--- src/rtl/serial_mod5_tx.sv ---
// serial_mod5_tx
// LSB-first serializer that also tracks the running value mod 5 of the
// bits already sent. A transfer is started from IDLE by a load with a
// legal length. The FSM then walks SHIFT for one cycle per bit and
// spends a single DONE cycle before returning to IDLE.
// Every output comes straight from a register.

module serial_mod5_tx #(
    parameter int WIDTH = 10
) (
    input  logic             clk,
    input  logic             reset,
    input  logic             load,
    input  logic [WIDTH-1:0] data_in,
    input  logic [4:0]       len,
    output logic             ready,
    output logic             ser_out,
    output logic             ser_valid,
    output logic             done,
    output logic [2:0]       residue,
    output logic             err
);

    typedef enum logic [1:0] {
        IDLE,
        SHIFT,
        DONE
    } state_t;

    localparam logic [4:0] MaxLen = 5'(WIDTH);

    state_t           state_q;
    logic [WIDTH-1:0] shift_q;
    logic [4:0]       count_q;
    logic [2:0]       weight_q;
    logic             ready_q;
    logic             serOut_q;
    logic             serValid_q;
    logic             done_q;
    logic [2:0]       residue_q;
    logic             err_q;

    logic             lenOk_d;
    logic [3:0]       sum_d;
    logic [2:0]       residue_d;
    logic [2:0]       weight_d;
    logic [WIDTH-1:0] shift_d;

    assign ready     = ready_q;
    assign ser_out   = serOut_q;
    assign ser_valid = serValid_q;
    assign done      = done_q;
    assign residue   = residue_q;
    assign err       = err_q;

    // Next-value helpers: length legality, the mod-5 accumulation and the 2^k mod 5 weight step.
    always_comb begin
        lenOk_d   = (len != 5'd0) && (len <= MaxLen);
        // shift_q[0] is the bit currently shown on ser_out, so this adds ser_out*weight.
        // The sum is at most 4+4=8, so four bits hold it before the single subtract reduces it.
        sum_d     = {1'b0, residue_q} + (shift_q[0] ? {1'b0, weight_q} : 4'd0);
        residue_d = (sum_d >= 4'd5) ? 3'(sum_d - 4'd5) : sum_d[2:0];
        shift_d   = shift_q >> 1;
        weight_d  = 3'd1;
        case (weight_q)
            3'd1:    weight_d = 3'd2;
            3'd2:    weight_d = 3'd4;
            3'd4:    weight_d = 3'd3;
            3'd3:    weight_d = 3'd1;
            default: weight_d = 3'd1;
        endcase
    end

    // Main FSM with registered outputs. Reset wins over everything, including a simultaneous load.
    always_ff @(posedge clk) begin
        if (!reset) begin
            state_q    <= IDLE;
            shift_q    <= '0;
            count_q    <= 5'd0;
            weight_q   <= 3'd0;
            ready_q    <= 1'b1;
            serOut_q   <= 1'b0;
            serValid_q <= 1'b0;
            done_q     <= 1'b0;
            residue_q  <= 3'd0;
            err_q      <= 1'b0;
        end else begin
            done_q <= 1'b0;
            err_q  <= 1'b0;
            case (state_q)
                IDLE: begin
                    if (load) begin
                        if (lenOk_d) begin
                            shift_q    <= data_in;
                            count_q    <= len;
                            serOut_q   <= data_in[0];
                            serValid_q <= 1'b1;
                            residue_q  <= 3'd0;
                            weight_q   <= 3'd1;
                            ready_q    <= 1'b0;
                            state_q    <= SHIFT;
                        end else begin
                            err_q <= 1'b1;
                        end
                    end
                end
                SHIFT: begin
                    residue_q <= residue_d;
                    weight_q  <= weight_d;
                    shift_q   <= shift_d;
                    count_q   <= count_q - 5'd1;
                    if (count_q == 5'd1) begin
                        serOut_q   <= 1'b0;
                        serValid_q <= 1'b0;
                        done_q     <= 1'b1;
                        state_q    <= DONE;
                    end else begin
                        serOut_q <= shift_d[0];
                    end
                end
                DONE: begin
                    ready_q <= 1'b1;
                    state_q <= IDLE;
                end
                default: begin
                    serValid_q <= 1'b0;
                    serOut_q   <= 1'b0;
                    ready_q    <= 1'b1;
                    state_q    <= IDLE;
                end
            endcase
        end
    end

endmodule

--- config.mk ---
export PLATFORM = ihp-sg13g2
export DESIGN_NAME = serial_mod5_tx
export DESIGN_NICKNAME = d
export VERILOG_FILES = /design/src/rtl/serial_mod5_tx.sv
export SDC_FILE = /design/constraint.sdc
export NUM_CORES = 1
export LEC_CHECK = 0
export BUFFER_PORTS_ARGS = -buffer_cell sg13g2_buf_2
export CAP_MARGIN = 0
export CELL_PAD_IN_SITES_DETAIL_PLACEMENT = 1
export CELL_PAD_IN_SITES_GLOBAL_PLACEMENT = 1
export CORE_ASPECT_RATIO = 0.8
export CORE_MARGIN = 22
export CORE_UTILIZATION = 30
export DETAILED_ROUTE_END_ITERATION = 7
export GPL_TIMING_DRIVEN = 0
export PLACE_DENSITY = 0.67
export RECOVER_POWER = 25
export SETUP_SLACK_MARGIN = 0.02
export SYNTH_ARGS = -nofsm -noshare
export SYNTH_HDL_FRONTEND = slang
export SYNTH_SLANG_ARGS = --single-unit
--- constraint.sdc ---
create_clock -name clk -period 2.1 [get_ports clk]
set_clock_uncertainty 0.15 [all_clocks]
set_input_delay 0.21 -clock clk [delete_from_list [all_inputs] [get_ports clk]]
set_output_delay 0.21 -clock clk [all_outputs]
set_load 0.1 [all_outputs]
==> results.json, run 1 <==
{
  "nWellTaps": 0,
  "cts-resized-gates": 0,
  "cts_tree": "built",
  "numCtsBuffers": 5,
  "vias": 1753,
  "crit_path_end_kind": "flip-flop",
  "worst_pin_slew_ps": 425,
  "cp.arrival_ps": 1580,
  "wl_per_cell_microns": 26.1,
  "stdcell_count": 297,
  "leakage_nw": 405,
  "netlist.area_leader.share": 0.416,
  "gr-usage-metal2": 0.112,
  "register_area_sq_um": 1370,
  "holdBufCountCts": 0,
  "status": "finished clean",
  "wl_microns": 7740,
  "gp_congestion": 0.505,
  "cts_buffer_depth": 2,
  "portBuffers": 24,
  "clk_latency_ps": 200,
  "hold_viol_final": 0,
  "timing.hold.ws_ps": 53.0,
  "hp-class": "in2reg",
  "grt.busiest_layer": "Metal2",
  "via_per_inst": 5.90,
  "yosysWarnings": 1,
  "startpoint_type": "flip-flop",
  "fin_crit_ps": 1660,
  "dr.pass1.iters": 4,
  "grt_max_degree": 9,
  "cap_viol_max_count": 0,
  "fp.dieW_microns": 161,
  "post_dp_cell_area_sq_um": 3820,
  "synth-main-ff-cell": "dfrbpq_1",
  "synth_area_leaders": "dfrbpq_1 (42%), a221oi_1 (7.0%), nor2_1 (6.4%)",
  "synth.distinct_cells": 35,
  "crit_fanout": 8,
  "power_density_nw_per_um2": 299,
  "fin_nets": 317,
  "netlist_instances": 227,
  "drtIter0Drc": 96,
  "grtUsageTotal": 0.0486,
  "finalSetupViolCount": 0,
  "ctsRootBufferMaster": "buf_4",
  "tns_ps": 0,
  "drv_fanout": 0,
  "grt_use_metal4": 0,
  "ant_nets": 0,
  "ys_seq_area_frac": 0.416,
  "hpwlAfterDp_microns": 6230,
  "antennaDiodeCount": 0,
  "io_pins": 26,
  "slew_headroom": 0.831,
  "multiInputGateArea_sq_um": 1700,
  "grt_pass1_vias": 1949,
  "syn_to_final_growth_pct": 17.3,
  "clk_pin_slew_ps": 60,
  "fp-row-count": 24,
  "grt_overflow_total": 0,
  "grtUsagemetal3": 0.0846,
  "coreArea_sq_um": 10600,
  "peakVddDrop_mv": 7.90,
  "avgSynthCellArea_sq_um": 14.5,
  "max_freq_mhz": 602,
  "die_area_sq_um": 22200,
  "stdcell_area_sq_um": 3870,
  "synth_area_leader_cell": "dfrbpq_1",
  "synthSimpleGateAreaFrac": 0.282,
  "initial_core_util": 0.311,
  "cts_setup_buffers": 0,
  "required_ps": 2020,
  "die_h_microns": 138,
  "cts_sinks": 28,
  "finalCritPeriodShare": 0.791,
  "synth_xor_area_frac": 0.0132,
  "drive_gt1_frac": 0.108,
  "cts_max_level": 2,
  "synth_area_sq_um": 3300,
  "report.final.slew_viol_count": 0,
  "path_class": "reg2reg",
  "synth_seq_cells": 28,
  "rsz0062_at_grt": "false",
  "antenna_found_initial": 0,
  "synth_compound_area_frac": 0.210,
  "drcViolationCount": 0,
  "synthMuxAreaShare": 0.0110,
  "synth_comb_area_leader": "simple AND/OR/NAND/NOR gates",
  "grt_pass1_wl_microns": 12400,
  "dp.cells": 292,
  "fillers": 805
}
report_power, final:
group,internal [W],total (W),switching (W)
Combinational,0.0000621,0.000172,0.000110
Clock,0.0000885,0.000208,0.000119
Sequential,0.000761,0.000777,0.0000153
Total,0.000912,0.00116,0.000244
cell usage in the layout (no fill, tap or decap):
| cell type | instances |
|---|---|
| buf_1 | 31 |
| nor2_1 | 29 |
| dfrbpq_1 | 28 |
| tiehi | 28 |
| nand2_1 | 17 |
| o21ai_1 | 17 |
| a221oi_1 | 16 |
| buf_2 | 16 |
| nor3_1 | 14 |
| a21oi_1 | 13 |
| and2_1 | 11 |
| inv_1 | 10 |
| a22oi_1 | 9 |
| nand3_1 | 9 |
| nand2b_1 | 7 |
| buf_4 | 7 |
| a21o_1 | 6 |
| nor2b_1 | 4 |
| buf_8 | 2 |
| mux2_1 | 2 |
| nand3b_1 | 2 |
| xor2_1 | 2 |
| nor4_1 | 2 |
| or2_1 | 2 |
| nand4_1 | 2 |
| and3_2 | 1 |
| dlygate4sd2_1 | 1 |
| nor4_2 | 1 |
| nor2_2 | 1 |
| inv_2 | 1 |
| or4_2 | 1 |
| a21oi_2 | 1 |
| xnor2_1 | 1 |
| or4_1 | 1 |
| or3_1 | 1 |
| nand2_2 | 1 |
final cells by class:
cell class                 instances  share of cell area
inverter                          11              0.0159
tie                               28              0.0525
multi-input combinational        173               0.440
clock buffer                       5              0.0187
buffer                            14              0.0403
sequential                        28               0.354
timing repair buffer              38              0.0787
cell usage after synthesis (2+ instances only):
cell type / instances
buf_1: 9
nor4_1: 2
a21oi_1: 13
nand2_1: 17
nand2b_1: 7
nand3_1: 9
dfrbpq_1: 28
a221oi_1: 16
nor2_1: 29
buf_8: 2
a21o_1: 6
nand4_1: 2
o21ai_1: 17
nor3_1: 14
a22oi_1: 9
nor2b_1: 4
or2_1: 2
and2_1: 11
nand3b_1: 2
buf_4: 2
inv_2: 2
xor2_1: 2
mux2_1: 2
inv_1: 9
registers in the layout, summed over array words and instances (netlist names):
signal / count
shift_q: 10
count_q: 5
residue: 3
weight_q: 3
state_q: 2
done: 1
err: 1
ready: 1
ser_out: 1
ser_valid: 1
worst max-delay path, stage by stage (launching register included):
cell and delay (ps):
dfrbpq_1 180, buf_1 90, buf_1 190, inv_1 210
nor3_1 270, and2_1 160, or2_1 80, a22oi_1 80
o21ai_1 110
metrics by stage:
stage / worst slack, ps / power (W) / util
final: 438 / 0.00116 / 0.364
after CTS: 435 / 0.00117 / 0.366
after floorplan: 482 / 0.000905 / -
after detailed placement: 251 / 0.000961 / 0.359
after global routing: 292 / 0.00120 / 0.364
after global placement: 388 / 0.000953 / 0.350
metal layers:
metal   part of all wire  routed length [microns]
Metal2              0.51                     3930
Metal3              0.49                     3770
Metal4            0.0059                       46
Metal5                 0                        0
worst paths after layout:
check / slack [ps] / cells past startpoint / to / startpoint
worst min-delay path: 50 / 3 / err / load
worst max-delay path: 440 / 8 / residue[1] / shift_q[0]
worst min register to register: 170 / 2 / shift_q[3] / shift_q[4]
worst max register to register: 440 / 8 / residue[1] / shift_q[0]
cells by family (layout without fill, tap and decap cells):
| logic type | Yosys count | count (layout) |
|---|---|---|
| simple gates | 106 | 106 |
| compound gates | 62 | 62 |
| other cells | 1 | 28 |
| buf+inv | 25 | 68 |
| mux | 2 | 2 |
| xor+xnor | 3 | 3 |
| flops | 28 | 28 |
(Power assumes the default switching activity.)
==> run 2: changes to the inputs <==
==> constraint.sdc (replaced) <==
create_clock -name clk -period 1.6 [get_ports clk]
set_clock_uncertainty 0.15 [all_clocks]
set_input_delay 0.16 -clock clk [delete_from_list [all_inputs] [get_ports clk]]
set_output_delay 0.16 -clock clk [all_outputs]
set_load 0.1 [all_outputs]
==> run 2 against run 1 <==
Against the previous run:
- via count is 3.5% higher
- clock power is 39% higher
- global-route usage hardly changed
- sequential power is 31% higher
- combinational power is 35% higher
- non-clock buffer count is 6 higher
- core utilization is 0.91 points higher
- final area is 2.5% higher
- sequential share of layout area is 0.77 points lower
- register-to-register slack worse by 310 ps
- routed wire length is 1.5% higher
- final cell count is 2.7% higher
- critical endpoint is now shift_q[6]
==> results.json, run 2 (same netlist as run 1, synthesis figures left out) <==
{
  "status": "finished clean",
  "grt_overflow_total": 0,
  "hold-path-endpoint": "shift_q[4]",
  "required_ps": 1510,
  "crit_chain": "buf_2 -> a21o_1 -> a221oi_1 -> and3_2 -> buf_4 -> buf_1 -> a221oi_1 -> nor3_1",
  "cp_slowest_cell": "a221oi_1",
  "coreArea_sq_um": 10600,
  "crit_fanout": 8,
  "cts_tree": "built",
  "drtIter0Drc": 88,
  "tns_ps": 0,
  "fp-row-count": 24,
  "die_area_sq_um": 22200,
  "cp_num_buf_inv": 3,
  "startpoint_type": "primary input",
  "final_cell_mix": "buf_1 (36), nor2_1 (29), tiehi (28), dfrbpq_1 (26), buf_2 (18)",
  "io_pins": 26,
  "preCtsSetupSlack_ps": -175,
  "drive_gt1_frac": 0.138,
  "rsz0062_at_grt": "true",
  "die_h_microns": 138,
  "final_common_cell": "buf_1",
  "path_class": "in2reg",
  "initial_core_util": 0.311,
  "reg2reg_slack_ps": 130,
  "setup_ws_ps": 126,
  "finalCritPeriodShare": 0.921,
  "drcViolationCount": 0,
  "nWellTaps": 0,
  "antennaDiodeCount": 0,
  "via_per_inst": 5.95,
  "wl_microns": 7860,
  "portBuffers": 24,
  "max_freq_mhz": 678,
  "hold_viol_final": 0,
  "r2r_cells": 8,
  "finalSetupViolCount": 0,
  "largest_register_ffs": 10,
  "power.share.clock": 0.188,
  "grt_pass1_vias": 1965,
  "cpLargestDelayFamily": "compound AO/OA/AOI/OAI gates",
  "fp.dieW_microns": 161,
  "largestRegisters": "shift_q: 10 flops, count_q: 5 flops",
  "hpwlAfterDp_microns": 6330,
  "peakVddDrop_mv": 6.37,
  "cap_viol_max_count": 0,
  "dr.pass1.iters": 4,
  "wl_per_cell_microns": 25.8,
  "p_sw_w": 0.000326,
  "worst_pin_slew_ps": 434,
  "ant_nets": 0,
  "swShare": 0.212,
  "leakage_nw": 400,
  "antenna_found_initial": 0,
  "p_comb_frac": 0.150,
  "top_register": "shift_q",
  "holdCritStartpoint": "data_in[4]",
  "gp_congestion": 0.501,
  "clk_pin_slew_ps": 50,
  "cts_buffer_depth": 2,
  "sequentialPowerShare": 0.662,
  "clk_latency_ps": 200,
  "cp.arrival_ps": 1390,
  "r2r-end": "residue[0]",
  "slew_headroom": 0.827,
  "crit_path_frequent_cell": "a221oi_1",
  "ctsRootBufferMaster": "buf_4",
  "cts_sinks": 28,
  "internal_power_w": 0.00122,
  "vias": 1814,
  "report.final.slew_viol_count": 0,
  "max_stage_delay_ps": 280,
  "hp-class": "in2reg",
  "drv_fanout": 0,
  "power_density_nw_per_um2": 389,
  "timing.hold.ws_ps": 24.2,
  "grt_max_degree": 9,
  "fin_nets": 323,
  "grt_pass1_wl_microns": 12500,
  "r2r-start": "weight_q[1]",
  "crit_path_end_kind": "flip-flop",
  "cts_max_level": 2,
  "fin_crit_ps": 1470,
  "syn_to_final_growth_pct": 20.2,
  "numCtsBuffers": 5,
  "grtUsageTotal": 0.0490,
  "holdPathStages": 3
}
run 2: cell count changes in the layout (fill, tap and decap cells not counted), moves of 2 or more:
| cell | change |
|---|---|
| buf_2 | +2 |
| dfrbpq_1 | -2 |
| inv_1 | -2 |
| buf_1 | +5 |
| dfrbpq_2 | +2 |
| nand2_1 | -2 |
| nand2_2 | +2 |
| inv_2 | +2 |
run 2: worst max path at each step:
stage,from,endpoint,cells after the start
floorplan,residue[1],residue[0],7
global placement,len[0],ser_out,8
detailed placement,len[0],ser_out,9
CTS,len[0],ser_out,9
global route,len[0],ser_out,9
finish,len[0],shift_q[6],8
run 2: cell type report:
cell class	count	area, sq um
clock buffers	7	87.1
inverters	11	65.3
plain buffers	14	156
multi-input cells	173	1720
flip-flops and latches	28	1380
fillers	802	6660
tie cells	28	203
repair buffers	44	361
run 2: power groups by stage:
stage / combinational (W) / clock (W) / sequential (W)
2_1_floorplan: 0.000131 / 0 / 0.00106
4_1_cts: 0.000231 / 0.000305 / 0.00102
3_3_place_gp: 0.000217 / 0 / 0.00103
6_report: 0.000232 / 0.000290 / 0.00102
3_5_place_dp: 0.000227 / 0 / 0.00103
5_1_grt: 0.000257 / 0.000333 / 0.00102
run 2: timing repair:
item / CTS / global route
pin swaps: 0 / 3
setup buffers: 0 / 5
gates resized for setup: 2 / 5
gates cloned: 0 / 0
hold buffers: 1 / 0
endpoints found under the hold margin: 1 / 0
setup endpoints to repair: 2 / 10
run 2: worst reg2reg max path, stage delays in order (launching register included):
cell and delay (ps):
dfrbpq_1 220, buf_1 110, buf_1 150, o21ai_1 200, a21oi_1 130, o21ai_1 80
a21oi_1 90, or4_1 190, nand3_1 40
run 2: metrics by stage:
step	std cells	utilization	total power, W	area [sq um]
after floorplan	254	-	0.00119	3500
after global placement	278	0.350	0.00125	3720
after detailed placement	292	0.359	0.00126	3820
after CTS	300	0.370	0.00156	3930
after global routing	305	0.373	0.00161	3970
final	305	0.373	0.00154	3970
run 2: routing by layer:
metal | track usage | routed length, microns | up-vias
Metal3 | 0.0812 | 3640 | 21
Metal4 | 0 | 73 | 0
Metal1 | - | - | 964
Metal2 | 0.119 | 4140 | 829
Metal5 | 0 | 0 | -
==> run 3: changes to the inputs <==
--- a/config.mk
+++ b/config.mk
@@ -11,12 +11,11 @@
 export CELL_PAD_IN_SITES_GLOBAL_PLACEMENT = 1
 export CORE_ASPECT_RATIO = 0.8
 export CORE_MARGIN = 22
-export CORE_UTILIZATION = 30
+export CORE_UTILIZATION = 25
 export DETAILED_ROUTE_END_ITERATION = 7
 export GPL_TIMING_DRIVEN = 0
-export PLACE_DENSITY = 0.67
+export PLACE_DENSITY = 0.59
 export RECOVER_POWER = 25
-export SETUP_SLACK_MARGIN = 0.02
 export SYNTH_ARGS = -nofsm -noshare
 export SYNTH_HDL_FRONTEND = slang
 export SYNTH_SLANG_ARGS = --single-unit
==> run 3 against run 2 <==
Against the previous run:
- critical path depth unchanged
- via count down 2.1%
- worst hold slack better by 3.9 ps
- die area up 14%
- total power up 1.1%
- largest power group unchanged
- combinational power about the same
- setup slack worse by 14 ps
- core utilization down 6.9 points
- routed wire length up 5.0%
==> results.json, run 3 (same netlist as run 1, synthesis figures left out) <==
{
  "status": "finished clean",
  "drcViolationCount": 0,
  "numCtsBuffers": 5,
  "clk_pin_slew_ps": 60,
  "fin_crit_ps": 1490,
  "ant_nets": 0,
  "stdcell_area_sq_um": 3980,
  "fillers": 988,
  "max_freq_mhz": 672,
  "initial_core_util": 0.252,
  "crit_fanout": 8,
  "wl_metal2_microns": 4360,
  "hp-class": "in2reg",
  "post-route-util": 0.304,
  "cp.arrival_ps": 1430,
  "grt_overflow_total": 0,
  "vias": 1775,
  "cts_max_level": 2,
  "cts_sinks": 28,
  "grt_pass1_vias": 1968,
  "report.final.slew_viol_count": 0,
  "coreArea_sq_um": 13100,
  "rsz0062_at_grt": "true",
  "route.metal4.wl_microns": 76,
  "ctsRootBufferMaster": "buf_4",
  "finalCritPeriodShare": 0.930,
  "leakage_nw": 553,
  "register_area_sq_um": 1380,
  "slew_headroom": 0.830,
  "drv_fanout": 0,
  "syn_to_final_growth_pct": 20.6,
  "route.metal3.wl_microns": 3810,
  "cts_tree": "built",
  "peakVddDrop_mv": 2.23,
  "hold_viol_final": 0,
  "hpwlAfterDp_microns": 6530,
  "die_h_microns": 147,
  "multiInputGateArea_sq_um": 1720,
  "sequentialPowerShare": 0.653,
  "power_density_nw_per_um2": 392,
  "antennaDiodeCount": 0,
  "timing.hold.ws_ps": 28.0,
  "die_area_sq_um": 25300,
  "wl_microns": 8250,
  "cap_viol_max_count": 0,
  "via_per_inst": 5.80,
  "nWellTaps": 0,
  "cts_buffer_depth": 2,
  "fp-row-count": 27,
  "wl_per_cell_microns": 27.0,
  "swShare": 0.215,
  "p_sw_w": 0.000336,
  "clk_latency_ps": 200,
  "fin_nets": 323,
  "reg2reg_slack_ps": 110,
  "internal_power_w": 0.00122,
  "portBuffers": 24,
  "top_register": "shift_q",
  "crit_path_end_kind": "flip-flop",
  "finalSetupViolCount": 0,
  "antenna_found_initial": 0,
  "gp_congestion": 0.490,
  "fp.dieW_microns": 172,
  "grtUsageTotal": 0.0451,
  "dr.pass1.iters": 4,
  "path_class": "reg2reg",
  "final_cell_mix": "buf_1 (35), nor2_1 (29), tiehi (28), dfrbpq_1 (26), buf_2 (20)",
  "io_pins": 26,
  "worst_pin_slew_ps": 427,
  "drive_gt1_frac": 0.144,
  "post_dp_cell_area_sq_um": 3820,
  "final_common_cell": "buf_1",
  "grt_pass1_wl_microns": 12900,
  "required_ps": 1540,
  "power.share.clock": 0.196,
  "startpoint_type": "flip-flop",
  "drtIter0Drc": 99,
  "largest_register_ffs": 10,
  "grt_max_degree": 9,
  "p_comb_frac": 0.150,
  "largestRegisters": "shift_q: 10 flops, count_q: 5 flops"
}
==> run 3: critical path: stages (launching register included) <==
cell and delay (ps):
dfrbpq_2 200, buf_1 90, buf_2 140, and2_1 160, a22oi_1 160, o21ai_1 160, a21oi_1 90, or4_1 190
nand3_1 40
==> run 3: worst paths after layout <==
check | cells after the start | to | start
worst max-delay path | 8 | residue[0] | residue[0]
worst min-delay path | 3 | count_q[3] | len[3]
worst max register to register | 8 | residue[0] | residue[0]
worst min register to register | 1 | ready | ready
==> run 3: power by group through the flow <==
stage | clock network (W) | logic [W] | registers, W
floorplan | 0 | 0.000131 | 0.00106
global placement | 0 | 0.000219 | 0.00103
detailed placement | 0 | 0.000230 | 0.00103
CTS | 0.000333 | 0.000234 | 0.00102
global route | 0.000348 | 0.000258 | 0.00102
finish | 0.000306 | 0.000235 | 0.00102
==> run 3: area by class of cell <==
| class | count | area share |
|---|---|---|
| sequential | 28 | 0.346 |
| multi-input combinational | 173 | 0.432 |
| timing repair buffer | 44 | 0.0917 |
| inverter | 11 | 0.0164 |
| buffer | 14 | 0.0392 |
| tie | 28 | 0.0511 |
| clock buffer | 8 | 0.0237 |
==> run 3: stage by stage <==
step	cells	TNS, ps	power (W)	setup WS, ps
after floorplan	254	0	0.00119	154
after global placement	278	-391	0.00125	-72.5
after detailed placement	292	-1750	0.00126	-219
after CTS	302	0	0.00158	50.1
after global routing	306	-0.183	0.00163	-0.183
final	306	0	0.00156	112
==> run 3: metal layers <==
metal / track usage / share of wire / up-vias
Metal5: 0 / 0 / -
Metal4: 0 / 0.0092 / 0
Metal3: 0.0777 / 0.46 / 18
Metal2: 0.105 / 0.53 / 794
Metal1: - / - / 963
==> run 3: timing repair <==
item | 4_1_cts | 5_1_grt
pin swaps | 1 | 2
hold buffers | 1 | 0
resized for setup | 2 | 5
setup buffers | 1 | 4
endpoints found under the hold margin | 1 | 0
setup endpoints to repair | 3 | 9
